File: src/rtl/shifter_pkg.sv
// Shared mode encodings for the pipelined barrel shifter.
// Codes 000-010 keep the legacy 2-bit shift encoding.
package shifter_pkg;

   typedef logic [2:0] shift_mode_t;

   localparam shift_mode_t MODE_SLL  = 3'b000;
   localparam shift_mode_t MODE_SRA  = 3'b001;
   localparam shift_mode_t MODE_ROR  = 3'b010;
   localparam shift_mode_t MODE_PASS = 3'b011;
   localparam shift_mode_t MODE_SRL  = 3'b100;
   localparam shift_mode_t MODE_ROL  = 3'b101;

endpackage

File: src/rtl/shifter_level.sv
// One log level of the barrel shifter: shifts or rotates by DIST
// when enabled, otherwise passes the operand through.
module shifter_level
   import shifter_pkg::*;
#(
   parameter int WIDTH = 16,
   parameter int DIST  = 1
) (
   input  logic [WIDTH-1:0] data,
   input  logic             enable,
   input  shift_mode_t      mode,
   output logic [WIDTH-1:0] result
);

   logic [WIDTH-1:0] moved;

   always_comb begin
      moved = data;
      case (mode)
         MODE_SLL: moved = {data[WIDTH-DIST-1:0], {DIST{1'b0}}};
         MODE_SRL: moved = {{DIST{1'b0}}, data[WIDTH-1:DIST]};
         MODE_SRA: moved = {{DIST{data[WIDTH-1]}}, data[WIDTH-1:DIST]};
         MODE_ROR: moved = {data[DIST-1:0], data[WIDTH-1:DIST]};
         MODE_ROL: moved = {data[WIDTH-DIST-1:0], data[WIDTH-1:WIDTH-DIST]};
         default:  moved = data;
      endcase
   end

   assign result = enable ? moved : data;

endmodule

File: src/rtl/shifter_pipe.sv
// Two-stage pipelined barrel shifter with valid/ready handshake.
// Define SHIFTER_FLAGS_EN to build the carry and zero flag logic.
module shifter_pipe
   import shifter_pkg::*;
#(
   parameter int WIDTH   = 16,
   parameter int TAG_W   = 4,
   parameter int SHAMT_W = $clog2(WIDTH)
) (
   input  logic               clk,
   input  logic               rst_n,
   input  logic               in_valid,
   output logic               in_ready,
   input  logic [WIDTH-1:0]   in_data,
   input  logic [SHAMT_W-1:0] in_shamt,
   input  logic [2:0]         in_mode,
   input  logic [TAG_W-1:0]   in_tag,
   output logic               out_valid,
   input  logic               out_ready,
   output logic [WIDTH-1:0]   out_data,
   output logic [TAG_W-1:0]   out_tag,
   output logic               out_carry,
   output logic               out_zero
);

   localparam int L = (SHAMT_W + 1) / 2;
   localparam int H = SHAMT_W - L;

   logic               a_valid;
   logic               b_valid;
   logic               a_adv;
   logic               b_adv;
   logic               in_fire;
   logic               b_load;
   logic [WIDTH-1:0]   a_data;
   logic [WIDTH-1:0]   b_data;
   logic [H-1:0]       a_shamt;
   shift_mode_t        a_mode;
   logic [TAG_W-1:0]   a_tag;
   logic [TAG_W-1:0]   b_tag;
   logic [L:0][WIDTH-1:0] a_chain;
   logic [H:0][WIDTH-1:0] b_chain;

   assign b_adv    = !b_valid || out_ready;
   assign a_adv    = !a_valid || b_adv;
   assign in_ready = a_adv;
   assign in_fire  = in_valid && a_adv;
   assign b_load   = b_adv && a_valid;

   assign a_chain[0] = in_data;
   assign b_chain[0] = a_data;

   for (genvar i = 0; i < L; i++) begin : g_lvl_a
      shifter_level #(
         .WIDTH (WIDTH),
         .DIST  (1 << i)
      ) u_lvl (
         .data   (a_chain[i]),
         .enable (in_shamt[i]),
         .mode   (in_mode),
         .result (a_chain[i+1])
      );
   end

   for (genvar j = 0; j < H; j++) begin : g_lvl_b
      shifter_level #(
         .WIDTH (WIDTH),
         .DIST  (1 << (j + L))
      ) u_lvl (
         .data   (b_chain[j]),
         .enable (a_shamt[j]),
         .mode   (a_mode),
         .result (b_chain[j+1])
      );
   end

   always_ff @(posedge clk) begin
      if (!rst_n) begin
         a_valid <= 1'b0;
         b_valid <= 1'b0;
         a_data  <= '0;
         a_shamt <= '0;
         a_mode  <= MODE_SLL;
         a_tag   <= '0;
         b_data  <= '0;
         b_tag   <= '0;
      end else begin
         if (a_adv) a_valid <= in_valid;
         if (in_fire) begin
            a_data  <= a_chain[L];
            a_shamt <= in_shamt[SHAMT_W-1:L];
            a_mode  <= in_mode;
            a_tag   <= in_tag;
         end
         if (b_adv) b_valid <= a_valid;
         if (b_load) begin
            b_data <= b_chain[H];
            b_tag  <= a_tag;
         end
      end
   end

   assign out_valid = b_valid;
   assign out_data  = b_data;
   assign out_tag   = b_tag;

`ifdef SHIFTER_FLAGS_EN
   logic [SHAMT_W-1:0] up_idx;
   logic [SHAMT_W-1:0] dn_idx;
   logic               carry_in;
   logic               a_carry;
   logic               b_carry;

   // Carry is the last bit to leave the operand, taken before shifting.
   always_comb begin
      carry_in = 1'b0;
      up_idx   = SHAMT_W'(0) - in_shamt;
      dn_idx   = in_shamt - SHAMT_W'(1);
      if (in_shamt != '0) begin
         case (in_mode)
            MODE_SLL, MODE_ROL:           carry_in = in_data[up_idx];
            MODE_SRL, MODE_SRA, MODE_ROR: carry_in = in_data[dn_idx];
            default:                      carry_in = 1'b0;
         endcase
      end
   end

   always_ff @(posedge clk) begin
      if (!rst_n) begin
         a_carry <= 1'b0;
         b_carry <= 1'b0;
      end else begin
         if (in_fire) a_carry <= carry_in;
         if (b_load)  b_carry <= a_carry;
      end
   end

   assign out_carry = b_carry;
   assign out_zero  = b_valid && (b_data == '0);
`else
   assign out_carry = 1'b0;
   assign out_zero  = 1'b0;
`endif

endmodule

File: config.mk
export PLATFORM = asap7
export DESIGN_NAME = shifter_pipe
export DESIGN_NICKNAME = d
export VERILOG_FILES = /design/src/rtl/shifter_pkg.sv /design/src/rtl/shifter_level.sv /design/src/rtl/shifter_pipe.sv
export SDC_FILE = /design/constraint.sdc
export NUM_CORES = 1
export LEC_CHECK = 0
export BUFFER_PORTS_ARGS = -buffer_cell BUFx2_ASAP7_75t_R
export CAP_MARGIN = 20
export CORE_ASPECT_RATIO = 0.6
export CORE_MARGIN = 1
export CORE_UTILIZATION = 56
export CORNER = WC
export DETAILED_ROUTE_END_ITERATION = 12
export GPL_TIMING_DRIVEN = 0
export PLACE_DENSITY = 0.85
export SLEW_MARGIN = 20
export SYNTH_ARGS = -nofsm -noshare
export SYNTH_HDL_FRONTEND = slang
export SYNTH_SLANG_ARGS = --single-unit
File: constraint.sdc
# times in ps, capacitances in fF
create_clock -name clk -period 530 [get_ports clk]
set_input_delay 106 -clock clk [delete_from_list [all_inputs] [get_ports clk]]
set_output_delay 106 -clock clk [all_outputs]
set_load 1 [all_outputs]
==> qor.csv, run 1 <==
stage,metric,value,unit
worst_setup_path,crit_fanout,10,
power,leakagePower,754,nW
logic_synthesis,ys.flop_type,DFFHQNx1,
logic_synthesis,synth_cell_types,35,
worst_setup_path,crit_path_start_kind,register,
logic_synthesis,async_flop_share,0,
worst_setup_path,path_cells,"INVx2, BUFx2, AO21x1, BUFx3, OA21x2, AO221x1, OA211x2, BUFx2",
cts,htree_levels,2,
global_routing,grt_overflow,0,
final_layout,nFillCells,555,
routing,wl_per_cell,2.26,µm
worst_setup_path,reg2reg_slack,17,ps
logic_synthesis,avgSynthCellArea,0.114,µm²
worst_setup_path,worstPathRequired,616,ps
final_layout,drive_gt1_frac,0.469,
cts,cts-root-buf,BUFx4,
cts,cts_setup_buffers,0,
hold_path,hold_start,out_ready,
run,maxCapViolCount,0,
routing,remaining_drc_errors,0,
routing,detail-route-antenna-nets,0,
power,power_density,3780,nW/µm²
timing,max_freq,1950,MHz
routing,drt-pass1-iter-count,4,
worst_setup_path,r2r_end,out_data[4],
worst_setup_path,end_kind,register,
timing,slew_headroom,0.641,
global_routing,grt_pass1_vias,4546,
outcome,outcome,"finished, final reports clean",
cts,cts_hold_buf,0,
floorplanning,coreArea,97.2,µm²
placed_design,place_congestion,0.649,
worst_setup_path,path_class,register to register,
cts,clkTransAtPathRegs,41,ps
cts,post_cts_resized,0,
timing,tns,0,ps
final_layout,n_antenna_cell,0,
global_routing,groute.usage.overall,0.114,
timing,whs,68.4,ps
timing,hold_viol,0,
global_routing,grt_pass1_wl,2.16,mm
logic_synthesis,synthCells,493,
floorplanning,dieArea,146,µm²
timing,slew_violations,0,
logic_synthesis,synth.area.top_cells,"DFFHQNx1, BUFx2, AO21x1",
global_routing,grt_max_degree,15,
hold_path,min_path_type,input pin to register,
final_layout,syn_to_final_growth,10.9,%
hold_path,min_to,out_valid,
logic_synthesis,netlist_area,56.2,µm²
logic_synthesis,yosysWarnings,1,
routing,dr_total_vias,5052,
floorplanning,rows,28,
logic_synthesis,synth.top_cell.area_share,0.244,
logic_synthesis,yosysTopAreaCell,DFFHQNx1,
floorplanning,start_util,0.578,
logic_synthesis,ys_seq_area_frac,0.244,
worst_setup_path,r2r_start,a_mode[1],
power,ir_drop,1.52,mV
timing,post-route-min-period,513,ps
final_layout,final_cell_count_no_fill,608,
timing,setup_viol,0,
cts,cts_tree,built,
hold_path,hold_path_depth,3,
routing,avgViaCountPerCell,8.31,
cts,cts_buffer_depth,2,
cts,clkSinkCount,47,
worst_setup_path,crit_arrival,599,ps
placed_design,io_buffers,51,
routing,wl,1.38,mm
final_layout,nets,583,
floorplanning,dieHeight,9.76,µm
timing,worst_pin_slew,115,ps
worst_setup_path,reg2regPathDepth,8,
routing,dr.first_iter.drc_count,115,
final_layout,utilization,0.642,
worst_setup_path,crit_path_max_incr_delay,129,ps
cts,cts_inserted_buffers,5,
timing,fin_crit_sh,0.968,
cts,clock_latency,86,ps
logic_synthesis,ys_seq_elements,47,
floorplanning,die_width,14.9,µm
placed_design,dp_hpwl,1.09,mm
floorplanning,pin_count,55,
worst_setup_path,cpMaxStageDelayCell,DFFHQNx1,
timing,finalClockSkew,5.87,ps
worst_setup_path,cpMostUsedCell,BUFx2,
placed_design,dp_cells,601,
timing,rsz0062_at_grt,false,
## cells by family (layout without fill, tap and decap cells)
family                   Yosys count  after routing  synth area share
AND/OR/NAND/NOR                  112            112             0.179
other                              1              2          0.000778
adder cells (fa/ha/maj)            1              1           0.00234
XOR/XNOR                           6              6            0.0176
flip-flops                        47             47             0.244
buffers and inverters            122            180             0.143
AO/OA/AOI/OAI                    204            204             0.413
## state kept, by name, summed over array words and instances, names as in the netlist
name       count
out_tag        4
a_shamt        2
out_data      16
a_data        16
out_valid      1
a_valid        1
a_mode         3
a_tag          4
## worst max-delay path by stage
stage	start	endpoint	slack, ps	cells after the start
after floorplan	in_shamt[0]	a_data[13]	73	9
after global placement	in_mode[2]	a_data[13]	17	9
after detailed placement	in_mode[0]	a_data[4]	14	10
after CTS	a_mode[1]	out_data[4]	32	8
after global routing	a_mode[1]	out_data[4]	11	8
final	a_mode[1]	out_data[4]	17	8
## through the flow
stage	setup slack, ps	area, µm²	total power [mW]
2_1_floorplan	73.0	56.2	0.175
3_3_place_gp	16.9	61.6	0.191
3_5_place_dp	13.5	61.6	0.193
4_1_cts	31.8	62.3	0.234
5_1_grt	11.2	62.3	0.242
6_report	17.0	62.3	0.236
## cells in the mapped netlist, types with 3 or more instances
cell type,n
OA21x2,30
DFFHQNx1,47
OA22x2,11
INVx1,46
OR3x1,15
AO22x1,5
AO32x1,24
NOR2x1,8
BUFx2,61
AOI22x1,9
OAI21x1,8
OA222x2,5
OR2x2,14
AO21x1,50
OR4x1,7
OA211x2,32
AO221x1,9
NAND2x1,33
OAI22x1,3
BUFx3,8
AND3x1,6
AOI21x1,17
BUFx6f,5
AND2x2,25
## metal layers
layer	up-vias	share of wire	global-route usage	wire length, µm
M1	1858	-	-	-
M2	2580	0.36	0.281	493
M3	539	0.41	0.198	569
M4	64	0.20	0.0601	277
M5	7	0.024	0.0191	33
M6	4	0.00073	0	1
M7	-	0.00073	0	1
## power by group
part / internal (mW) / switching (mW) / leakage, nW
Combinational: 0.0474 / 0.0459 / 612
Sequential: 0.0907 / 0.00665 / 129
Clock: 0.0173 / 0.0272 / 12.3
Total: 0.155 / 0.0798 / 754
## cells in the final DEF, fill, tap and decap left out, types with 2 or more instances in the layout
cell,Yosys,layout
OAI22x1,3,3
NOR2x1,8,8
OAI21x1,8,8
AO22x1,5,5
OA211x2,32,32
AOI21x1,17,17
OA222x2,5,5
OA22x2,11,11
AND2x2,25,25
AO32x1,24,24
OR3x1,15,15
XNOR2x1,2,2
NAND2x1,33,33
OR2x2,14,14
BUFx2,61,112
XOR2x2,2,2
AO21x1,50,50
OR4x1,7,7
INVx1,46,46
AOI22x1,9,9
AND5x1,2,2
AO221x1,9,9
BUFx3,8,8
DFFHQNx1,47,47
BUFx6f,5,5
BUFx4,0,5
TIELOx1,1,2
OA21x2,30,30
XNOR2x2,2,2
AND3x1,6,6
## critical path: cells and delay by family (launching register included)
kind | cells | cell delay (ps)
buf+inv | 4 | 185
compound gates | 4 | 197
flops | 1 | 129
## cell type report
class	instances	area (µm²)	share of cell area
inverters	48	2.14	0.0344
clock inverters	1	0.117	0.00187
repair buffers	51	3.72	0.0596
plain buffers	74	5.88	0.0943
flip-flops and latches	47	13.7	0.220
multi-input cells	323	34.4	0.552
clock buffers	6	0.627	0.0101
tie cells	2	0.0875	0.00140
well taps	56	1.63	0.0262
No activity file was read; power rests on OpenSTA's default activity.
==> inputs of run 2 (changes only) <==
--- a/config.mk
+++ b/config.mk
@@ -5,15 +5,15 @@
 export SDC_FILE = /design/constraint.sdc
 export NUM_CORES = 1
 export LEC_CHECK = 0
-export BUFFER_PORTS_ARGS = -buffer_cell BUFx2_ASAP7_75t_R
 export CAP_MARGIN = 20
 export CORE_ASPECT_RATIO = 0.6
 export CORE_MARGIN = 1
 export CORE_UTILIZATION = 56
 export CORNER = WC
 export DETAILED_ROUTE_END_ITERATION = 12
+export DONT_BUFFER_PORTS = 1
 export GPL_TIMING_DRIVEN = 0
-export PLACE_DENSITY = 0.85
+export PLACE_DENSITY = 0.8
 export SLEW_MARGIN = 20
 export SYNTH_ARGS = -nofsm -noshare
 export SYNTH_HDL_FRONTEND = slang
==> run 2 against run 1 <==
Compared with the run above:
- global-route usage down 0.25 points
- power decreased by 0.25%
- sequential power is essentially flat
- clock skew up 0.59 ps
- die area is the same
- register-to-register slack improved by 9 ps
- fmax up 1.8%
- sequential cell count stayed put
- combinational power shrank 8.3%
- worst hold slack worse by 44 ps
- sequential share of layout area up 1.2 points
- critical endpoint unchanged
- largest power group unchanged
==> qor.csv, run 2 (synthesis gave the netlist of run 1 again) <==
stage,metric,value,unit
final_layout,drive_gt1_frac,0.416,
final_layout,mostFrequentLayoutCells,"BUFx2, AO21x1, DFFHQNx1, INVx1, NAND2x1",
power,clkPwrFrac,0.220,
power,p_switching,0.0772,mW
worst_setup_path,end_kind,register,
routing,detail-route-antenna-nets,0,
worst_setup_path,crit_fanout,10,
floorplanning,rows,28,
timing,post-route-min-period,504,ps
worst_setup_path,path_buf_inv,4,
cts,post_cts_resized,0,
worst_setup_path,r2r_start,a_mode[1],
run,maxCapViolCount,0,
global_routing,groute.usage.overall,0.112,
placed_design,placed_area,57.9,µm²
timing,hold_viol,0,
cts,cts_tree,built,
worst_setup_path,crit_arrival,591,ps
placed_design,io_buffers,0,
final_layout,final_cell_count_no_fill,558,
power,p_sw_frac,0.328,
final_layout,final_common_cell,BUFx2,
power,internal_power,0.157,mW
hold_path,hold_path_depth,1,
placed_design,place_congestion,0.635,
global_routing,grt_pass1_wl,2.10,mm
routing,remaining_drc_errors,0,
floorplanning,dieArea,146,µm²
routing,drt-pass1-iter-count,4,
placed_design,dp_slack,40.4,ps
placed_design,dp_hpwl,1.07,mm
cts,cts_buffer_depth,2,
power,leakagePower,692,nW
global_routing,grt_max_degree,16,
cts,cts_inserted_buffers,5,
routing,wl_per_cell,2.40,µm
global_routing,grt_pass1_vias,4110,
worst_setup_path,path_cells,"INVx2, BUFx2, AO21x1, BUFx3, OA21x2, AO221x1, OA211x2, BUFx2",
final_layout,n_antenna_cell,0,
worst_setup_path,cpMostUsedCell,BUFx2,
timing,tns,0,ps
routing,dr.first_iter.drc_count,174,
timing,max_freq,1980,MHz
hold_path,min_path_type,input pin to register,
floorplanning,dieHeight,9.76,µm
timing,rsz0062_at_grt,false,
routing,wl,1.34,mm
final_layout,nets,532,
floorplanning,die_width,14.9,µm
cts,htree_levels,2,
power,power_density,3990,nW/µm²
timing,slew_violations,0,
timing,setup_viol,0,
timing,finalClockSkew,6.46,ps
worst_setup_path,worstPathRequired,617,ps
routing,dr_total_vias,4726,
timing,worst_pin_slew,117,ps
cts,clkSinkCount,47,
placed_design,dp_cells,550,
global_routing,grt_overflow,0,
routing,avgViaCountPerCell,8.47,
hold_path,hold_start,in_valid,
power,sequentialPowerShare,0.414,
worst_setup_path,reg2reg_slack,26,ps
final_layout,syn_to_final_growth,5.03,%
timing,setup_ws,26.2,ps
worst_setup_path,cpMaxStageDelayCell,DFFHQNx1,
worst_setup_path,reg2regPathDepth,8,
worst_setup_path,crit_path_start_kind,register,
cts,cts-root-buf,BUFx4,
worst_setup_path,worst_path_dominant_cell_family,compound AO/OA/AOI/OAI gates,
cts,cts_hold_buf,0,
power,p_comb_frac,0.366,
worst_setup_path,startpoint,a_mode[1],
routing,route.m4.wl,279,µm
worst_setup_path,cp.depth,8,
timing,fin_crit_sh,0.951,
routing,wl_m3,513,µm
floorplanning,start_util,0.578,
worst_setup_path,crit_path_max_incr_delay,126,ps
cts,cts_setup_buffers,0,
timing,whs,24.1,ps
worst_setup_path,path_class,register to register,
cts,clkTransAtPathRegs,44,ps
cts,clock_latency,87,ps
worst_setup_path,r2r_end,out_data[4],
power,ir_drop,1.37,mV
final_layout,finalInstanceArea,59.0,µm²
routing,wl_m2,506,µm
final_layout,nFillCells,534,
floorplanning,pin_count,55,
floorplanning,coreArea,97.2,µm²
outcome,outcome,"finished, final reports clean",
timing,slew_headroom,0.636,
worst_setup_path,cp-endpoint,out_data[4],
[run 2: worst reg2reg max path: stages (launching register included)]
cell and delay [ps]:
DFFHQNx1 126, INVx2 43, BUFx2 59, AO21x1 53, BUFx3 49, OA21x2 36
AO221x1 50, OA211x2 57, BUFx2 30
[run 2: layout make-up]
cell class	instances	area [µm²]	area share
Buffer	74	5.88	0.0996
Clock buffer	7	0.831	0.0141
Clock inverter	1	0.321	0.00543
Inverter	48	2.14	0.0363
Multi-Input combinational cell	323	34.4	0.583
Sequential cell	47	13.7	0.232
Tap cell	56	1.63	0.0277
Tie cell	2	0.0875	0.00148
[run 2: power by group through the flow]
stage / clock [mW] / sequential [mW] / combinational (mW)
after floorplan: 0 / 0.0993 / 0.0756
after global placement: 0 / 0.101 / 0.0835
after detailed placement: 0 / 0.101 / 0.0846
after CTS: 0.0520 / 0.0973 / 0.0849
after global routing: 0.0544 / 0.0977 / 0.0895
final: 0.0518 / 0.0974 / 0.0861
[run 2: worst min path at each step]
stage                      endpoint
after floorplan           a_data[7]
after global placement    a_data[3]
after detailed placement  a_data[3]
after CTS                   a_valid
after global routing        a_valid
final                       a_valid
[run 2: per-stage QoR]
step | power, mW | util
after CTS | 0.234 | 0.607
final | 0.235 | 0.607
after detailed placement | 0.185 | 0.596
after global placement | 0.184 | 0.596
after floorplan | 0.175 | -
after global routing | 0.242 | 0.607
[run 2: metal layers]
layer  up-vias  share of wire  track usage
M1        1756              -            -
M2        2440           0.38        0.294
M3         474           0.38        0.177
M4          50           0.21       0.0576
M5           6          0.028       0.0208
M6           0         0.0022            0
M7           -              0            0
==> inputs of run 3 (changes only) <==
--- a/config.mk
+++ b/config.mk
@@ -8,12 +8,12 @@
 export CAP_MARGIN = 20
 export CORE_ASPECT_RATIO = 0.6
 export CORE_MARGIN = 1
-export CORE_UTILIZATION = 56
+export CORE_UTILIZATION = 65
 export CORNER = WC
+export CTS_BUF_LIST = BUFx4_ASAP7_75t_R
 export DETAILED_ROUTE_END_ITERATION = 12
 export DONT_BUFFER_PORTS = 1
-export GPL_TIMING_DRIVEN = 0
-export PLACE_DENSITY = 0.8
+export PLACE_DENSITY = 0.9
 export SLEW_MARGIN = 20
 export SYNTH_ARGS = -nofsm -noshare
 export SYNTH_HDL_FRONTEND = slang
==> run 3 against run 2 <==
Compared with the run above:
- via count decreased by 4.1%
- largest cell class unchanged
- core utilization is 3.1 points higher
- wire length down 9.6%
- power is 9.2% lower
==> qor.csv, run 3 (synthesis gave the netlist of run 1 again) <==
stage,metric,value,unit
floorplanning,rows,26,
routing,wl,1.21,mm
floorplanning,dieArea,129,µm²
placed_design,io_buffers,0,
timing,max_freq,2070,MHz
final_layout,syn_to_final_growth,-4.85,%
timing,finalClockSkew,6.20,ps
routing,dr.first_iter.drc_count,149,
cts,cts_buffer_depth,2,
floorplanning,start_util,0.671,
placed_design,place_congestion,0.646,
run,maxCapViolCount,0,
timing,tns,0,ps
routing,detail-route-antenna-nets,0,
final_layout,nets,470,
worst_setup_path,crit_arrival,564,ps
final_layout,nFillCells,419,
final_layout,final_common_cell,AO21x1,
final_layout,n_antenna_cell,0,
timing,post-route-min-period,483,ps
final_layout,finalInstanceArea,53.5,µm²
cts,htree_levels,2,
cts,post_cts_resized,0,
floorplanning,pin_count,55,
cts,cts-root-buf,BUFx4,
timing,worst_pin_slew,197,ps
timing,whs,22.3,ps
floorplanning,dieHeight,9.20,µm
hold_path,hold_path_depth,1,
global_routing,grt_use_m3,0.186,
worst_setup_path,path_class,register to register,
routing,drt-pass1-iter-count,4,
final_layout,drive_gt1_frac,0.334,
routing,avgViaCountPerCell,9.21,
cts,cts_tree,built,
floorplanning,coreArea,83.8,µm²
global_routing,grt_pass1_vias,3844,
final_layout,utilization,0.638,
global_routing,use_m2,0.289,
worst_setup_path,crit_path_start_kind,register,
global_routing,grt_busiest_layer,M2,
cts,cts_inserted_buffers,5,
cts,clkSinkCount,47,
worst_setup_path,crit_fanout,10,
placed_design,placed_area,52.8,µm²
timing,setup_viol,0,
global_routing,grt_overflow,0,
routing,remaining_drc_errors,0,
routing,wl_per_cell,2.46,µm
worst_setup_path,reg2regPathDepth,7,
hold_path,min_path_type,input pin to register,
timing,hold_viol,0,
cts,cts_hold_buf,0,
floorplanning,die_width,14.0,µm
final_layout,mostFrequentLayoutCells,"AO21x1, DFFHQNx1, INVx1, NAND2x1, OA211x2",
outcome,outcome,"finished, final reports clean",
worst_setup_path,end_kind,register,
timing,fin_crit_sh,0.910,
cts,cts_setup_buffers,0,
timing,slew_headroom,0.383,
power,leakagePower,579,nW
global_routing,groute.usage.overall,0.113,
timing,rsz0062_at_grt,false,
global_routing,grt_max_degree,39,
routing,dr_total_vias,4532,
cts,clkTransAtPathRegs,42,ps
global_routing,grt_pass1_wl,1.92,mm
worst_setup_path,worstPathRequired,611,ps
cts,clock_latency,85,ps
placed_design,dp_hpwl,948,µm
global_routing,use_m4,0.0600,
power,ir_drop,1.30,mV
power,power_density,3990,nW/µm²
timing,slew_violations,0,
run 3: stage by stage:
step / cells / power, mW / setup WS, ps
finish: 492 / 0.214 / 47.5
global route: 492 / 0.219 / 37.1
CTS: 492 / 0.212 / 55.9
detailed placement: 484 / 0.174 / 63.9
global placement: 484 / 0.172 / 80.8
floorplan: 494 / 0.175 / 73.0
run 3: final timing paths:
| path | from | to | slack (ps) |
|---|---|---|---|
| setup / recovery | a_mode[0] | out_data[2] | 47 |
| hold / removal | rst_n | out_valid | 22 |
| setup reg to reg | a_mode[0] | out_data[2] | 47 |
| hold reg to reg | a_data[7] | a_data[7] | 103 |
run 3: final cells by class:
cell class / count / area (µm²) / share of cell area
Clock buffer: 5 / 0.510 / 0.00954
Clock inverter: 3 / 0.190 / 0.00355
Inverter: 48 / 2.14 / 0.0401
Multi-Input combinational cell: 323 / 34.4 / 0.644
Sequential cell: 47 / 13.7 / 0.256
Tap cell: 52 / 1.52 / 0.0284
Tie cell: 2 / 0.0875 / 0.00164
Timing Repair Buffer: 12 / 0.889 / 0.0166
run 3: worst max-delay path, stage by stage, from the launching register on:
cell      delay [ps]
DFFHQNx1         149
BUFx2             65
AOI21x1           17
AO21x1            53
NOR2x1            63
AOI21x1           27
AO221x1           49
OA211x2           54
run 3: where the power goes:
group          total (mW)  internal (mW)  switching (mW)
registers          0.0981         0.0907         0.00724
logic              0.0738         0.0364          0.0370
clock network      0.0417         0.0148          0.0268
run 3: per-layer routing:
layer  wire (µm)  vias up
M4           258       50
M7             0        -
M1             -     1633
M5            41        0
M3           499      525
M6             0        0
M2           413     2324
